===== config.mk =====
export PLATFORM = ihp-sg13g2
export DESIGN_NAME = cq_multi_fetcher
export DESIGN_NICKNAME = d
export VERILOG_FILES = /design/src/rtl/npu_cq_pkg.sv /design/src/rtl/cq_rr_arbiter.sv /design/src/rtl/cq_multi_fetcher.sv
export SDC_FILE = /design/constraint.sdc
export NUM_CORES = 1
export LEC_CHECK = 0
export ABC_AREA = 1
export BUFFER_PORTS_ARGS = -buffer_cell sg13g2_buf_2
export CAP_MARGIN = 20
export CORE_MARGIN = 25
export CORE_UTILIZATION = 30
export CTS_CLUSTER_DIAMETER = 100
export CTS_CLUSTER_SIZE = 5
export DETAILED_ROUTE_END_ITERATION = 7
export GPL_ROUTABILITY_DRIVEN = 0
export PLACE_DENSITY = 0.63
export SLEW_MARGIN = 10
export SYNTH_ARGS = -nofsm -noshare
export SYNTH_HDL_FRONTEND = slang
export SYNTH_SLANG_ARGS = --single-unit

===== constraint.sdc =====
create_clock -name clk -period 8.69 [get_ports clk]
set_clock_uncertainty 0.05 [all_clocks]
set_input_delay 0.869 -clock clk [delete_from_list [all_inputs] [get_ports clk]]
set_output_delay 0.869 -clock clk [all_outputs]
set_load 0.02 [all_outputs]

===== src/rtl/npu_cq_pkg.sv =====
// Shared definitions for the multi-queue command fetcher: descriptor layout,
// opcodes and the fetch FSM state encoding.
package npu_cq_pkg;

  localparam logic [7:0] OPC_NOP      = 8'h00;
  localparam logic [7:0] OPC_DMA_COPY = 8'h01;
  localparam logic [7:0] OPC_EVENT    = 8'h02;

  localparam int DESC_BYTES = 32;
  localparam int OFF_OPC    = 0;
  localparam int OFF_SRC    = 8;
  localparam int OFF_DST    = 16;
  localparam int OFF_LEN    = 24;

  typedef enum logic [2:0] {
    ST_IDLE,
    ST_ARB,
    ST_FETCH,
    ST_WAIT_RSP,
    ST_DECODE,
    ST_DMA_REQ,
    ST_DMA_WAIT,
    ST_ADVANCE
  } cq_state_e;

  // Producer tails are byte offsets; only whole descriptors count as work.
  function automatic logic [31:0] align_desc(input logic [31:0] off);
    return {off[31:5], 5'b00000};
  endfunction

endpackage


===== src/rtl/cq_rr_arbiter.sv =====
// Combinational round-robin pick: first requester at or after ptr, wrapping.
// The pointer itself is held by the parent.
module cq_rr_arbiter
  import npu_cq_pkg::*;
#(
  parameter int N  = 4,
  parameter int IW = 2
) (
  input  logic [N-1:0]  req,
  input  logic [IW-1:0] ptr,
  output logic [N-1:0]  grant,
  output logic [IW-1:0] idx,
  output logic          any
);

  // Scan N positions starting at ptr; the first hit wins.
  always_comb begin
    int c;
    logic hit;
    grant = '0;
    idx   = '0;
    any   = 1'b0;
    c     = 0;
    hit   = 1'b0;
    for (int i = 0; i < N; i++) begin
      c        = (int'(ptr) + i >= N) ? int'(ptr) + i - N : int'(ptr) + i;
      hit      = !any && req[c];
      grant[c] = grant[c] | hit;
      idx      = hit ? IW'(c) : idx;
      any      = any | hit;
    end
  end

endmodule


===== src/rtl/cq_multi_fetcher.sv =====
// Multi-ring command-queue front end: round-robin descriptor fetch, DMA_COPY
// dispatch, per-queue head advance and empty/event/error status.
module cq_multi_fetcher
  import npu_cq_pkg::*;
#(
  parameter int NUM_QUEUES  = 4,
  parameter int ADDR_W      = 64,
  parameter int DESC_W      = 256,
  parameter int DMA_TIMEOUT = 1024,
  localparam int QW = (NUM_QUEUES > 1) ? $clog2(NUM_QUEUES) : 1
) (
  input  logic                         clk,
  input  logic                         rst,
  input  logic [NUM_QUEUES-1:0]        q_enable,
  input  logic [NUM_QUEUES*ADDR_W-1:0] q_base,
  input  logic [NUM_QUEUES*32-1:0]     q_size,
  input  logic [NUM_QUEUES*32-1:0]     q_tail,
  output logic [NUM_QUEUES*32-1:0]     q_head,
  input  logic [NUM_QUEUES-1:0]        q_err_clr,
  output logic [NUM_QUEUES-1:0]        q_empty,
  output logic [NUM_QUEUES-1:0]        q_event,
  output logic [NUM_QUEUES-1:0]        q_err,
  output logic                         mem_req_valid,
  input  logic                         mem_req_ready,
  output logic [ADDR_W-1:0]            mem_req_addr,
  input  logic                         mem_rsp_valid,
  input  logic [DESC_W-1:0]            mem_rsp_data,
  output logic                         dma_req_valid,
  input  logic                         dma_req_ready,
  output logic [ADDR_W-1:0]            dma_req_src,
  output logic [ADDR_W-1:0]            dma_req_dst,
  output logic [31:0]                  dma_req_bytes,
  output logic [QW-1:0]                dma_req_qid,
  input  logic                         dma_resp_done,
  output logic                         busy
);

  cq_state_e             state_r, state_nxt_s;
  logic [QW-1:0]         rr_ptr_r, qid_r;
  logic [ADDR_W-1:0]     addr_r;
  logic [DESC_W-1:0]     desc_r;
  logic [31:0]           head_r [NUM_QUEUES];
  logic [NUM_QUEUES-1:0] err_r;
  logic [31:0]           tmo_cnt_r;

  logic [NUM_QUEUES-1:0] eligible_s, grant_s, err_set_s;
  logic [QW-1:0]         idx_s;
  logic                  any_s;
  logic [7:0]            opc_s;
  logic [31:0]           len_s, head_next_s;
  logic [32:0]           head_sum_s;
  logic                  tmo_s, bad_opc_s, tmo_hit_s;
  logic                  unused_bits_s;

  assign opc_s         = desc_r[OFF_OPC*8 +: 8];
  assign len_s         = desc_r[OFF_LEN*8 +: 32];
  assign tmo_s         = (DMA_TIMEOUT != 0) && (tmo_cnt_r == 32'(DMA_TIMEOUT - 1));
  assign unused_bits_s = ^{desc_r, q_tail, grant_s};

  // Per-queue work detection and status levels.
  always_comb begin
    eligible_s = '0;
    q_empty    = '0;
    q_head     = '0;
    for (int q = 0; q < NUM_QUEUES; q++) begin
      q_empty[q]         = (head_r[q] == align_desc(q_tail[q*32 +: 32]));
      eligible_s[q]      = q_enable[q] && !err_r[q] && !q_empty[q];
      q_head[q*32 +: 32] = head_r[q];
    end
  end

  cq_rr_arbiter #(.N(NUM_QUEUES), .IW(QW)) u_arb (
    .req   (eligible_s),
    .ptr   (rr_ptr_r),
    .grant (grant_s),
    .idx   (idx_s),
    .any   (any_s)
  );

  // Ring wrap: a head landing at or past the ring size returns to zero.
  always_comb begin
    head_sum_s  = {1'b0, head_r[qid_r]} + 33'd32;
    head_next_s = (head_sum_s >= {1'b0, q_size[qid_r*32 +: 32]}) ? 32'd0 : head_sum_s[31:0];
    bad_opc_s   = (state_r == ST_DECODE) && (opc_s != OPC_NOP) &&
                  (opc_s != OPC_DMA_COPY) && (opc_s != OPC_EVENT);
    tmo_hit_s   = (state_r == ST_DMA_WAIT) && !dma_resp_done && tmo_s;
    err_set_s   = '0;
    err_set_s[qid_r] = bad_opc_s | tmo_hit_s;
  end

  // FSM state register.
  always_ff @(posedge clk) begin
    if (rst) state_r <= ST_IDLE;
    else     state_r <= state_nxt_s;
  end

  // FSM next-state logic.
  always_comb begin
    state_nxt_s = state_r;
    case (state_r)
      ST_IDLE:     state_nxt_s = any_s ? ST_ARB : ST_IDLE;
      ST_ARB:      state_nxt_s = any_s ? ST_FETCH : ST_IDLE;
      ST_FETCH:    state_nxt_s = mem_req_ready ? ST_WAIT_RSP : ST_FETCH;
      ST_WAIT_RSP: state_nxt_s = mem_rsp_valid ? ST_DECODE : ST_WAIT_RSP;
      ST_DECODE: begin
        case (opc_s)
          OPC_NOP:      state_nxt_s = ST_ADVANCE;
          OPC_DMA_COPY: state_nxt_s = (len_s == 32'd0) ? ST_ADVANCE : ST_DMA_REQ;
          OPC_EVENT:    state_nxt_s = ST_ADVANCE;
          default:      state_nxt_s = ST_IDLE;
        endcase
      end
      ST_DMA_REQ:  state_nxt_s = dma_req_ready ? ST_DMA_WAIT : ST_DMA_REQ;
      ST_DMA_WAIT: state_nxt_s = dma_resp_done ? ST_ADVANCE : (tmo_s ? ST_IDLE : ST_DMA_WAIT);
      ST_ADVANCE:  state_nxt_s = ST_IDLE;
      default:     state_nxt_s = ST_IDLE;
    endcase
  end

  // FSM outputs, decoded from registered state and latched descriptor.
  always_comb begin
    mem_req_valid = (state_r == ST_FETCH);
    mem_req_addr  = addr_r;
    dma_req_valid = (state_r == ST_DMA_REQ);
    dma_req_src   = desc_r[OFF_SRC*8 +: ADDR_W];
    dma_req_dst   = desc_r[OFF_DST*8 +: ADDR_W];
    dma_req_bytes = len_s;
    dma_req_qid   = qid_r;
    busy          = (state_r != ST_IDLE);
    q_err         = err_r;
    q_event       = '0;
    q_event[qid_r] = (state_r == ST_ADVANCE) && (opc_s == OPC_EVENT);
  end

  // Datapath: arbitration latch, descriptor capture, heads, errors, timeout.
  always_ff @(posedge clk) begin
    if (rst) begin
      rr_ptr_r  <= '0;
      qid_r     <= '0;
      addr_r    <= '0;
      desc_r    <= '0;
      err_r     <= '0;
      tmo_cnt_r <= 32'd0;
      for (int q = 0; q < NUM_QUEUES; q++) head_r[q] <= 32'd0;
    end else begin
      if (state_r == ST_ARB && any_s) begin
        qid_r    <= idx_s;
        rr_ptr_r <= (idx_s == QW'(NUM_QUEUES - 1)) ? '0 : idx_s + QW'(1);
        addr_r   <= q_base[idx_s*ADDR_W +: ADDR_W] + ADDR_W'(head_r[idx_s]);
      end
      if (state_r == ST_WAIT_RSP && mem_rsp_valid) desc_r <= mem_rsp_data;
      if (state_r == ST_ADVANCE) head_r[qid_r] <= head_next_s;
      err_r     <= (err_r & ~q_err_clr) | err_set_s;
      tmo_cnt_r <= (state_r == ST_DMA_WAIT) ? tmo_cnt_r + 32'd1 : 32'd0;
    end
  end

endmodule


==> impl_results.md, run 1 <==
* Root Buffer: buf_16
* Synth top area cells: dfrbpq_1, a21oi_1, nand2_1
* Final hold violation count at 0
* Vias at 32000
* Routed length on Metal3 at 87.0 mm
* Synth Instances at 4063
* First-pass GRT wire length at 268 mm
* Vias in the first global route at 30500
* RSZ-0062 raised after global routing: no
* Row Count at 110
* Startpoint Class: input port
* CP Class: input port to flop
* Most used DFF post-synth: dfrbpq_1
* GRT overflow at 0
* Area of the multi-input gates at 0.0243 mm2
* Sinks on Clock Net at 405
* Clk buf depth at 3
* Leak at 6950 nW
* # setup viols final at 0
* # resized after CTS at 0
* CP Data Required Time at 8.85 ns
* Syn Area/Cell at 12.9 um2
* Starting DRC count in detailed routing at 2585
* Residual DRC count at 0
* Max-cap violations at 0
* Die Span Y at 467 um
* Clock Power Share at 28.6%
* CP endpoint kind: flop
* Outcome: finished, violations left
* Most Frequent Cell on Critical Path: buf_1
* CTS clk-pin slew, worst paths at 0.02 ns
* Failing checks: fanout limit
* Routed Antenna Nets at 0
* Pin slew with the least headroom to its limit at 0.704 ns
* Layout cell share with drive strength beyond 1 at 25.0%
* WL Metal2 at 101 mm
* Seq. cell area at 0.0198 mm2
* Power Density at 141 mW/mm2
* Largest stage delay, worst path at 0.30 ns
* Data arrival time of the critical path at 6.00 ns
* Top cell type's share of synthesized area at 37.9%
* Syn. warnings at 1
* Hold path cells at 1
* Metal4 routed WL at 11.8 mm
* Die width at 467 um
* Synth Cell Area at 0.0523 mm2
* CTS tree: done
* TritonCTS buffer count at 102
* Biggest area consumer among synthesized cells: dfrbpq_1
* Fin Hold WS at 0.215 ns
* Hpwl dp at 174 mm
* Post-synthesis sequential area ratio at 37.9%
* Distinct cells, synth at 38
* Final total negative setup slack at 0 ns
* Switching Fraction at 36.9%
* DR vias/cell at 5.82
* Launch point of the worst hold path: tmo_cnt_r[0]$_SDFF_PP0_
* Yosys reg bits at 405
* Int Power at 5.96 mW
* Core area at 0.173 mm2
* Tightest Hold Check Type: flop to flop
* # IOs at 1151
* P_sw at 3.49 mW
* R2R cell count at 36
* Most frequent cell after synthesis: nand2_1
* Final critical-path share of the clock period at 67.2%
* Largest net degree at the start of global routing at 17
* Post-synth top cells: nand2_1, a21oi_1, inv_1, o21ai_1, dfrbpq_1
* Area growth from synthesis to layout at 28.5%
* Detailed Route WL at 200 mm
* N_taps at 0
* Sequential share of power at 29.4%
* # fillers at 11400
* Endpoint, Worst Hold: tmo_cnt_r[0]$_SDFF_PP0_
* Die area at 0.219 mm2
* Flop-to-flop setup slack at 3.11 ns
* Worst vdd ir at 5.56 mV
* Number of port buffers at 1042
* Total GRT Usage at 11.4%
* F_max at 171 MHz
* Max-fanout violation count at 1
* Worst path slowest cell: nor3_2
* Fin. max-slew vios at 0
* Crit path time final at 5.84 ns
* WL/cell at 36.4 um
* Gate power share at 42.0%
* Initial antenna violation count at 6
* Worst-skew pair later-pin latency at 0.34 ns
* H-tree depth at 4
* R2r endpoint: head_r[1][1]$_SDFFCE_PN0P_
* Starting density of the core at 30.2%
* DR pass1 iterations at 5
* Post-cts hold buffer count at 0
* Final net count at 6257
* Post-CTS setup buffers at 0
* Slew HR at 71.9%
* CP Max Fanout at 8
[kinds of logic (layout without fill, tap and decap cells)]
logic type	Yosys count	after routing	synth area share (%)
AND/OR/NAND/NOR	1471	1471	23.6
AO/OA/AOI/OAI	1077	1077	19.3
buffers and inverters	983	2009	15.6
flip-flops	405	405	37.9
XOR/XNOR	125	125	3.47
other	1	410	0.0139
multiplexers	1	1	0.0347
[power groups by stage]
stage | registers, mW | logic [mW] | clock network (mW)
after global placement | 2.80 | 3.87 | 0
final | 2.78 | 3.98 | 2.70
after floorplan | 2.83 | 3.07 | 0
after detailed placement | 2.80 | 3.93 | 0
after CTS | 2.78 | 3.94 | 2.71
after global routing | 2.79 | 4.41 | 2.80
[registers in the layout (all words and copies together) (netlist names), named ones only]
signal / cells
desc_r: 168
dma_req_qid: 2
head_r: 128
mem_req_addr: 64
q_err: 4
rr_ptr_r: 2
state_r: 3
tmo_cnt_r: 32
[layout make-up]
class	count	share of cell area, %
multi-input combinational	2674	36.1
sequential	405	29.5
timing repair buffer	1381	17.7
clock buffer	118	7.81
tie	405	4.38
inverter	506	4.34
antenna	5	0.0405
clock inverter	4	0.0351
[worst max-delay path, delay by kind of cell]
kind                   cells  cell delay, ns
AND/OR/NAND/NOR           25            2.87
buffers and inverters     13            1.98
AO/OA/AOI/OAI              2            0.14
XOR/XNOR                   1            0.13
[worst max path at each step]
stage / start / end / depth (start not counted)
3_5_place_dp: q_tail[20] / mem_req_addr[63]$_SDFFE_PP0P_ / 41
6_report: q_tail[20] / mem_req_addr[63]$_SDFFE_PP0P_ / 41
2_1_floorplan: q_tail[18] / mem_req_addr[54]$_SDFFE_PP0P_ / 43
3_3_place_gp: q_tail[20] / mem_req_addr[62]$_SDFFE_PP0P_ / 39
5_1_grt: q_tail[20] / mem_req_addr[63]$_SDFFE_PP0P_ / 41
4_1_cts: q_tail[20] / mem_req_addr[63]$_SDFFE_PP0P_ / 41
[cells in the final DEF, fill, tap and decap left out, types with 26 or more instances in the layout]
cell type	Yosys	layout
buf_2	27	1044
xnor2_1	80	80
nand2_2	81	81
dfrbpq_1	405	405
nor2b_1	35	35
nand4_1	140	140
nand3_1	79	79
tiehi	1	405
xor2_1	45	45
nand2_1	629	629
buf_1	336	337
o21ai_1	421	421
nor2_1	285	285
a21oi_1	527	527
nor2_2	43	43
buf_16	7	113
inv_1	449	452
nand2b_1	46	46
a22oi_1	110	110
and2_1	26	26
nor3_1	50	50
inv_2	41	42
[layer usage]
layer | part of all wire [%] | global-route usage, %
Metal2 | 51 | 27.8
Metal5 | 0.053 | 0
Metal4 | 5.9 | 0.856
Metal3 | 43 | 17.8
[metrics by stage]
step | worst slack [ns] | instances | power, mW | instance area, um2 | utilization, %
finish | 2.85 | 5498 | 9.46 | 67200 | 38.8
global route | 2.32 | 5496 | 10.0 | 67200 | 38.8
CTS | 2.90 | 5493 | 9.43 | 67100 | 38.8
detailed placement | 2.50 | 5371 | 6.73 | 61900 | 35.7
global placement | 2.60 | 5371 | 6.67 | 61900 | 35.7
floorplan | 4.44 | 4467 | 5.91 | 55200 | -
Note: power is estimated with default switching activity, not from simulation.
==> run 2, diff against run 1 <==
--- a/config.mk
+++ b/config.mk
@@ -5,7 +5,7 @@
 export SDC_FILE = /design/constraint.sdc
 export NUM_CORES = 1
 export LEC_CHECK = 0
-export ABC_AREA = 1
+export ABC_AREA = 0
 export BUFFER_PORTS_ARGS = -buffer_cell sg13g2_buf_2
 export CAP_MARGIN = 20
 export CORE_MARGIN = 25
@@ -14,7 +14,7 @@
 export CTS_CLUSTER_SIZE = 5
 export DETAILED_ROUTE_END_ITERATION = 7
 export GPL_ROUTABILITY_DRIVEN = 0
-export PLACE_DENSITY = 0.63
+export PLACE_DENSITY = 0.65
 export SLEW_MARGIN = 10
 export SYNTH_ARGS = -nofsm -noshare
 export SYNTH_HDL_FRONTEND = slang
==> constraint.sdc (replaced) <==
create_clock -name clk -period 5.05 [get_ports clk]
set_clock_uncertainty 0.05 [all_clocks]
set_input_delay 0.505 -clock clk [delete_from_list [all_inputs] [get_ports clk]]
set_output_delay 0.505 -clock clk [all_outputs]
set_load 0.02 [all_outputs]
==> run 2 against run 1 <==
Setup slack got worse by 2.4 ns. Highest routed layer unchanged. First-iteration DRC count decreased by 14%. Largest power group is now clock. Area after synthesis decreased by 1.7%. The run still ends with fanout limit unresolved. Die area decreased by 1.5%. Wire length decreased by 2.8%. Critical path type is now flop to flop. Critical path depth decreased by 16. Via count decreased by 10%. Global-route usage decreased by 0.11 points.
==> impl_results.md, run 2 <==
* DR pass1 iterations at 5
* WL/cell at 40.3 um
* Switching Fraction at 20.5%
* P_sw at 2.18 mW
* Data arrival time of the critical path at 4.78 ns
* Power Density at 158 mW/mm2
* Number of port buffers at 1042
* Area growth from synthesis to layout at 31.2%
* Starting density of the core at 30.2%
* Syn. warnings at 1
* Placed cell areas at 0.0622 mm2
* Most frequent cell after synthesis: nand2_1
* Area of the multi-input gates at 0.0259 mm2
* CTS tree: done
* Slew HR at 58.7%
* H-tree depth at 4
* Syn Area/Cell at 15.3 um2
* Top cell type's share of synthesized area at 38.6%
* Fin. max-slew vios at 0
* Pin slew with the least headroom to its limit at 1.04 ns
* Hpwl dp at 169 mm
* Initial antenna violation count at 4
* Detailed Route WL at 195 mm
* RSZ-0062 raised after global routing: no
* Outcome: finished, violations left
* Post-synth top cells: nand2_1, dfrbpq_1, buf_1, a21oi_1, o21ai_1
* Flop-to-flop setup slack at 0.42 ns
* CP Max Fanout at 8
* Commonest non-fill, non-tap cell in the layout: buf_2
* Die width at 464 um
* # setup viols final at 0
* Startpoint Class: flop
* Distinct cells, synth at 41
* Post-synthesis sequential area ratio at 38.6%
* Synth Instances at 3353
* N_taps at 0
* Most used DFF post-synth: dfrbpq_1
* GRT overflow at 0
* Starting DRC count in detailed routing at 2227
* Vias at 28700
* Final net count at 5600
* Biggest area consumer among synthesized cells: dfrbpq_1
* Sequential share of power at 42.2%
* CP endpoint kind: flop
* Synth top area cells: dfrbpq_1, nand2_1, mux2_1
* Die area at 0.215 mm2
* Clk buf depth at 3
* Final total negative setup slack at 0 ns
* Flip-flop count of the largest register after layout at 168
* Largest register by flop count: desc_r
* Clock Power Share at 43.6%
* Failing checks: fanout limit
* # IOs at 1151
* CTS clk-pin slew, worst paths at 0.02 ns
* Tightest Hold Check Type: flop to flop
* Final instance area at 0.0674 mm2
* Worst vdd ir at 13.9 mV
* Max-fanout violation count at 1
* Root Buffer: buf_16
* CP Class: flop to flop
* Synth Cell Area at 0.0514 mm2
* Core area at 0.170 mm2
* Post-cts hold buffer count at 0
* TritonCTS buffer count at 101
* Leak at 6820 nW
* Residual DRC count at 0
* Crit path time final at 4.63 ns
* Largest net degree at the start of global routing at 17
* Gate power share at 14.2%
* Die Span Y at 464 um
* Yosys reg bits at 405
* Sinks on Clock Net at 405
* First-pass GRT wire length at 261 mm
* Vias in the first global route at 28300
* Row Count at 109
* Total GRT Usage at 11.3%
* # fillers at 10800
* Final critical-path share of the clock period at 91.7%
* Int Power at 8.46 mW
* Seq. cell area at 0.0198 mm2
* Max-cap violations at 0
* Most frequent cells in the layout: buf_2, nand2_1, dfrbpq_1, tiehi, buf_1
* CP Data Required Time at 5.20 ns
* Worst-skew pair later-pin latency at 0.36 ns
* Final hold violation count at 0
* Routed Antenna Nets at 0
* DR vias/cell at 5.95
* F_max at 216 MHz
* Layout cell share with drive strength beyond 1 at 26.1%
## run 2: repair_timing
item	CTS	global route
resized for setup	0	3
hold endpoints to repair	0	0
setup buffers	0	2
endpoints found under the setup margin	0	39
## run 2: critical path: stages, from the launching register on
cell      delay (ns)
dfrbpq_1        0.33
xor2_1          0.12
nor3_1          0.29
nand4_1         0.36
o21ai_1         0.23
buf_1           0.13
o21ai_1         0.10
buf_1           0.13
nor3_2          0.12
buf_2           0.23
buf_8           0.14
buf_8           0.08
buf_8           0.08
buf_1           0.17
buf_1           0.22
buf_1           0.19
buf_1           0.21
buf_1           0.24
mux2_1          0.16
mux2_1          0.14
nand4_1         0.17
a21oi_2         0.12
buf_1           0.10
nand4_1         0.14
and3_1          0.13
nor3_2          0.09
## run 2: path summary, 6_finish.rpt
check | cells after the start | from | to
worst max-delay path | 25 | head_r[1][11]$_SDFFCE_PN0P_ | mem_req_addr[61]$_SDFFE_PP0P_
worst min-delay path | 2 | mem_req_addr[15]$_SDFFE_PP0P_ | mem_req_addr[15]$_SDFFE_PP0P_
worst max register to register | 25 | head_r[1][11]$_SDFFCE_PN0P_ | mem_req_addr[61]$_SDFFE_PP0P_
worst min register to register | 2 | mem_req_addr[15]$_SDFFE_PP0P_ | mem_req_addr[15]$_SDFFE_PP0P_
## run 2: per-layer routing
metal	routed length, um	GRT usage [%]	vias up	share of wire, %
Metal5	293	0	-	0.15
Metal4	12600	1.27	37	6.5
Metal3	86300	18.1	1049	44
Metal2	95500	26.5	13600	49
Metal1	-	-	14100	-
## run 2: layout make-up
type	count	area share, %
flip-flops and latches	405	29.4
clock inverters	2	0.0188
inverters	87	0.702
multi-input cells	2336	38.5
diodes	1	0.00807
clock buffers	117	7.74
tie cells	405	4.36
repair buffers	1482	19.3
## run 2: cell families after synthesis
kind of cell           after synthesis  share of synthesized area (%)
buffers and inverters              611                           10.9
AO/OA/AOI/OAI                      578                           10.7
AND/OR/NAND/NOR                   1227                           19.9
multiplexers                       276                           12.6
XOR/XNOR                           255                           7.20
other                                1                         0.0141
flip-flops                         405                           38.6
## run 2: metrics by stage
stage                     setup slack (ns)  total power [mW]  cells  utilization [%]  hold WS, ns
after floorplan                       1.06              5.47   3757                -        0.226
after global placement              0.0839              6.01   4713             36.5        0.234
after detailed placement            0.0547              6.03   4713             36.5        0.238
after CTS                            0.269              10.7   4832             39.6        0.177
after global routing              0.000790              11.0   4835             39.6        0.134
final                                0.421              10.6   4835             39.6        0.241
## run 2: power groups by stage
stage               registers, mW  clock network (mW)  logic (mW)
global placement             4.52                   0        1.49
global route                 4.50                4.82        1.64
detailed placement           4.52                   0        1.51
finish                       4.49                4.64        1.52
floorplan                    4.54                   0       0.932
CTS                          4.49                4.67        1.51
==> run 3, diff against run 2 <==
--- a/config.mk
+++ b/config.mk
@@ -6,7 +6,7 @@
 export NUM_CORES = 1
 export LEC_CHECK = 0
 export ABC_AREA = 0
-export BUFFER_PORTS_ARGS = -buffer_cell sg13g2_buf_2
+export BUFFER_PORTS_ARGS = -buffer_cell sg13g2_buf_4
 export CAP_MARGIN = 20
 export CORE_MARGIN = 25
 export CORE_UTILIZATION = 30
@@ -14,7 +14,6 @@
 export CTS_CLUSTER_SIZE = 5
 export DETAILED_ROUTE_END_ITERATION = 7
 export GPL_ROUTABILITY_DRIVEN = 0
-export PLACE_DENSITY = 0.65
 export SLEW_MARGIN = 10
 export SYNTH_ARGS = -nofsm -noshare
 export SYNTH_HDL_FRONTEND = slang
==> run 3 against run 2 <==
The flow still finishes with violations (fanout limit). Critical path depth grew 4. Global-route usage grew 0.27 points. First-iteration DRC count shrank 6.1%. Highest routed layer unchanged. Largest cell class unchanged. Hold slack gained 0.0035 ns. Setup slack lost 0.014 ns. Register-to-register slack is essentially flat. Non-clock buffer count grew 1. Sequential share of layout area shrank 2.3 points.
==> impl_results.md, run 3 (synthesis gave the netlist of run 2 again) <==
* Vias in the first global route at 28600
* Most frequent cells in the layout: buf_4, nand2_1, tiehi
* Largest net degree at the start of global routing at 17
* Number of port buffers at 1042
* Fin Hold WS at 0.244 ns
* Tightest Hold Check Type: flop to flop
* GRT overflow at 0
* Antenna fix cells at 0
* Final total negative setup slack at 0 ns
* Die width at 464 um
* Largest register by flop count: desc_r
* Family with the most delay on the worst path: simple AND/OR/NAND/NOR gates
* Crit path time final at 4.64 ns
* DR vias/cell at 5.95
* Largest stage delay, worst path at 0.32 ns
* Placed cell areas at 0.0678 mm2
* Routed Antenna Nets at 0
* Leak at 6630 nW
* Metal4 routed WL at 11.4 mm
* Starting DRC count in detailed routing at 2091
* First-pass GRT wire length at 266 mm
* Commonest non-fill, non-tap cell in the layout: buf_4
* Flip-flop count of the largest register after layout at 168
* Max-cap violations at 0
* Final critical-path share of the clock period at 91.9%
* R2r endpoint: mem_req_addr[43]$_SDFFE_PP0P_
* Slew HR at 70.7%
* Routed length on Metal3 at 87.5 mm
* Final instance area at 0.0730 mm2
* CP bufs+invs at 10
* Total power at 10.7 mW
* Die Span Y at 464 um
* Worst path slowest cell: nor4_1
* Root Buffer: buf_16
* Final net count at 5600
* Core area at 0.170 mm2
* Row Count at 109
* R2R cell count at 29
* N_taps at 0
* CP Max Fanout at 8
* WL/cell at 40.8 um
* Vias at 28800
* RR Startpoint: head_r[1][7]$_SDFFCE_PN0P_
* CP endpoint kind: flop
* Worst-skew pair later-pin latency at 0.35 ns
* Data arrival time of the critical path at 4.79 ns
* WL Metal2 at 98.0 mm
* TritonCTS buffer count at 100
* CTS tree: done
* Launch point of the worst hold path: mem_req_addr[15]$_SDFFE_PP0P_
* CTS clk-pin slew, worst paths at 0.02 ns
* Hpwl dp at 172 mm
* Residual DRC count at 0
* Detailed Route WL at 197 mm
* Failing checks: fanout limit
* Max-fanout violation count at 1
* F_max at 215 MHz
* Sinks on Clock Net at 405
* Most Frequent Cell on Critical Path: a221oi_1
* Outcome: finished, violations left
* Clk buf depth at 3
* Die area at 0.215 mm2
* Startpoint Class: flop
* DR pass1 iterations at 5
* # IOs at 1151
* Pin slew with the least headroom to its limit at 0.736 ns
* Endpoint, Worst Hold: mem_req_addr[15]$_SDFFE_PP0P_
* Total GRT Usage at 11.5%
* # setup viols final at 0
* RSZ-0062 raised after global routing: no
* Flop-to-flop setup slack at 0.41 ns
* Initial antenna violation count at 3
* Layout Utilization at 42.9%
* Hold path cells at 2
* Layout cell share with drive strength beyond 1 at 25.7%
* CP Data Required Time at 5.20 ns
* Fin. max-slew vios at 0
* Worst vdd ir at 6.83 mV
* H-tree depth at 4
* Starting density of the core at 30.2%
* Power Density at 147 mW/mm2
* CP Class: flop to flop
* Area growth from synthesis to layout at 42.1%
* Final hold violation count at 0
-- run 3: cell types whose count changed in the layout (fill, tap and decap cells not counted), moves of 3 or more --
cell / previous run / this run
buf_8: 16 / 12
buf_4: 9 / 1050
inv_1: 88 / 91
buf_2: 1091 / 34
buf_1: 370 / 388
-- run 3: worst max path at each step --
stage,start,slack [ns],to,depth (start not counted)
floorplan,q_tail[56],1.06,mem_req_addr[63]$_SDFFE_PP0P_,30
global placement,q_tail[37],0.27,mem_req_addr[43]$_SDFFE_PP0P_,31
detailed placement,q_tail[71],0.23,mem_req_addr[43]$_SDFFE_PP0P_,30
CTS,flop,0.33,head_r[3][31]$_DFFE_PP_,21
global route,head_r[1][7]$_SDFFCE_PN0P_,0.02,mem_req_addr[43]$_SDFFE_PP0P_,29
finish,head_r[1][7]$_SDFFCE_PN0P_,0.41,mem_req_addr[43]$_SDFFE_PP0P_,29
-- run 3: timing repair --
| item | CTS | global route |
|---|---|---|
| hold buffers | 0 | 0 |
| resized for setup | 0 | 2 |
| setup endpoints to repair | 0 | 53 |
| setup buffers | 0 | 2 |
-- run 3: per-layer routing --
metal	track usage (%)	vias up	share of wire [%]
Metal5	0	-	0.25
Metal4	1.18	28	5.8
Metal3	18.5	1020	44
Metal2	27.4	13600	50
Metal1	-	14100	-
-- run 3: layout make-up --
cell class,count,area (um2)
inverter,87,474
tie,405,2940
timing repair buffer,1483,18600
clock buffer,115,5170
multi-input combinational,2336,25900
fill,10300,97200
clock inverter,4,21.8
sequential,405,19800
-- run 3: where the power goes --
part           internal [mW]  switching, mW  total (mW)
clock network           3.27           1.33        4.60
logic                  0.848          0.809        1.66
registers               4.45         0.0363        4.49
-- run 3: worst min-delay path: stages, from the launching register on --
cell      delay (ns)
dfrbpq_1        0.17
nand2_1         0.04
a21oi_1         0.05
-- run 3: per-stage QoR --
stage / setup slack (ns) / instances
after floorplan: 1.06 / 3757
after global placement: 0.272 / 4714
after detailed placement: 0.227 / 4714
after CTS: 0.330 / 4833
after global routing: 0.0224 / 4835
final: 0.407 / 4835
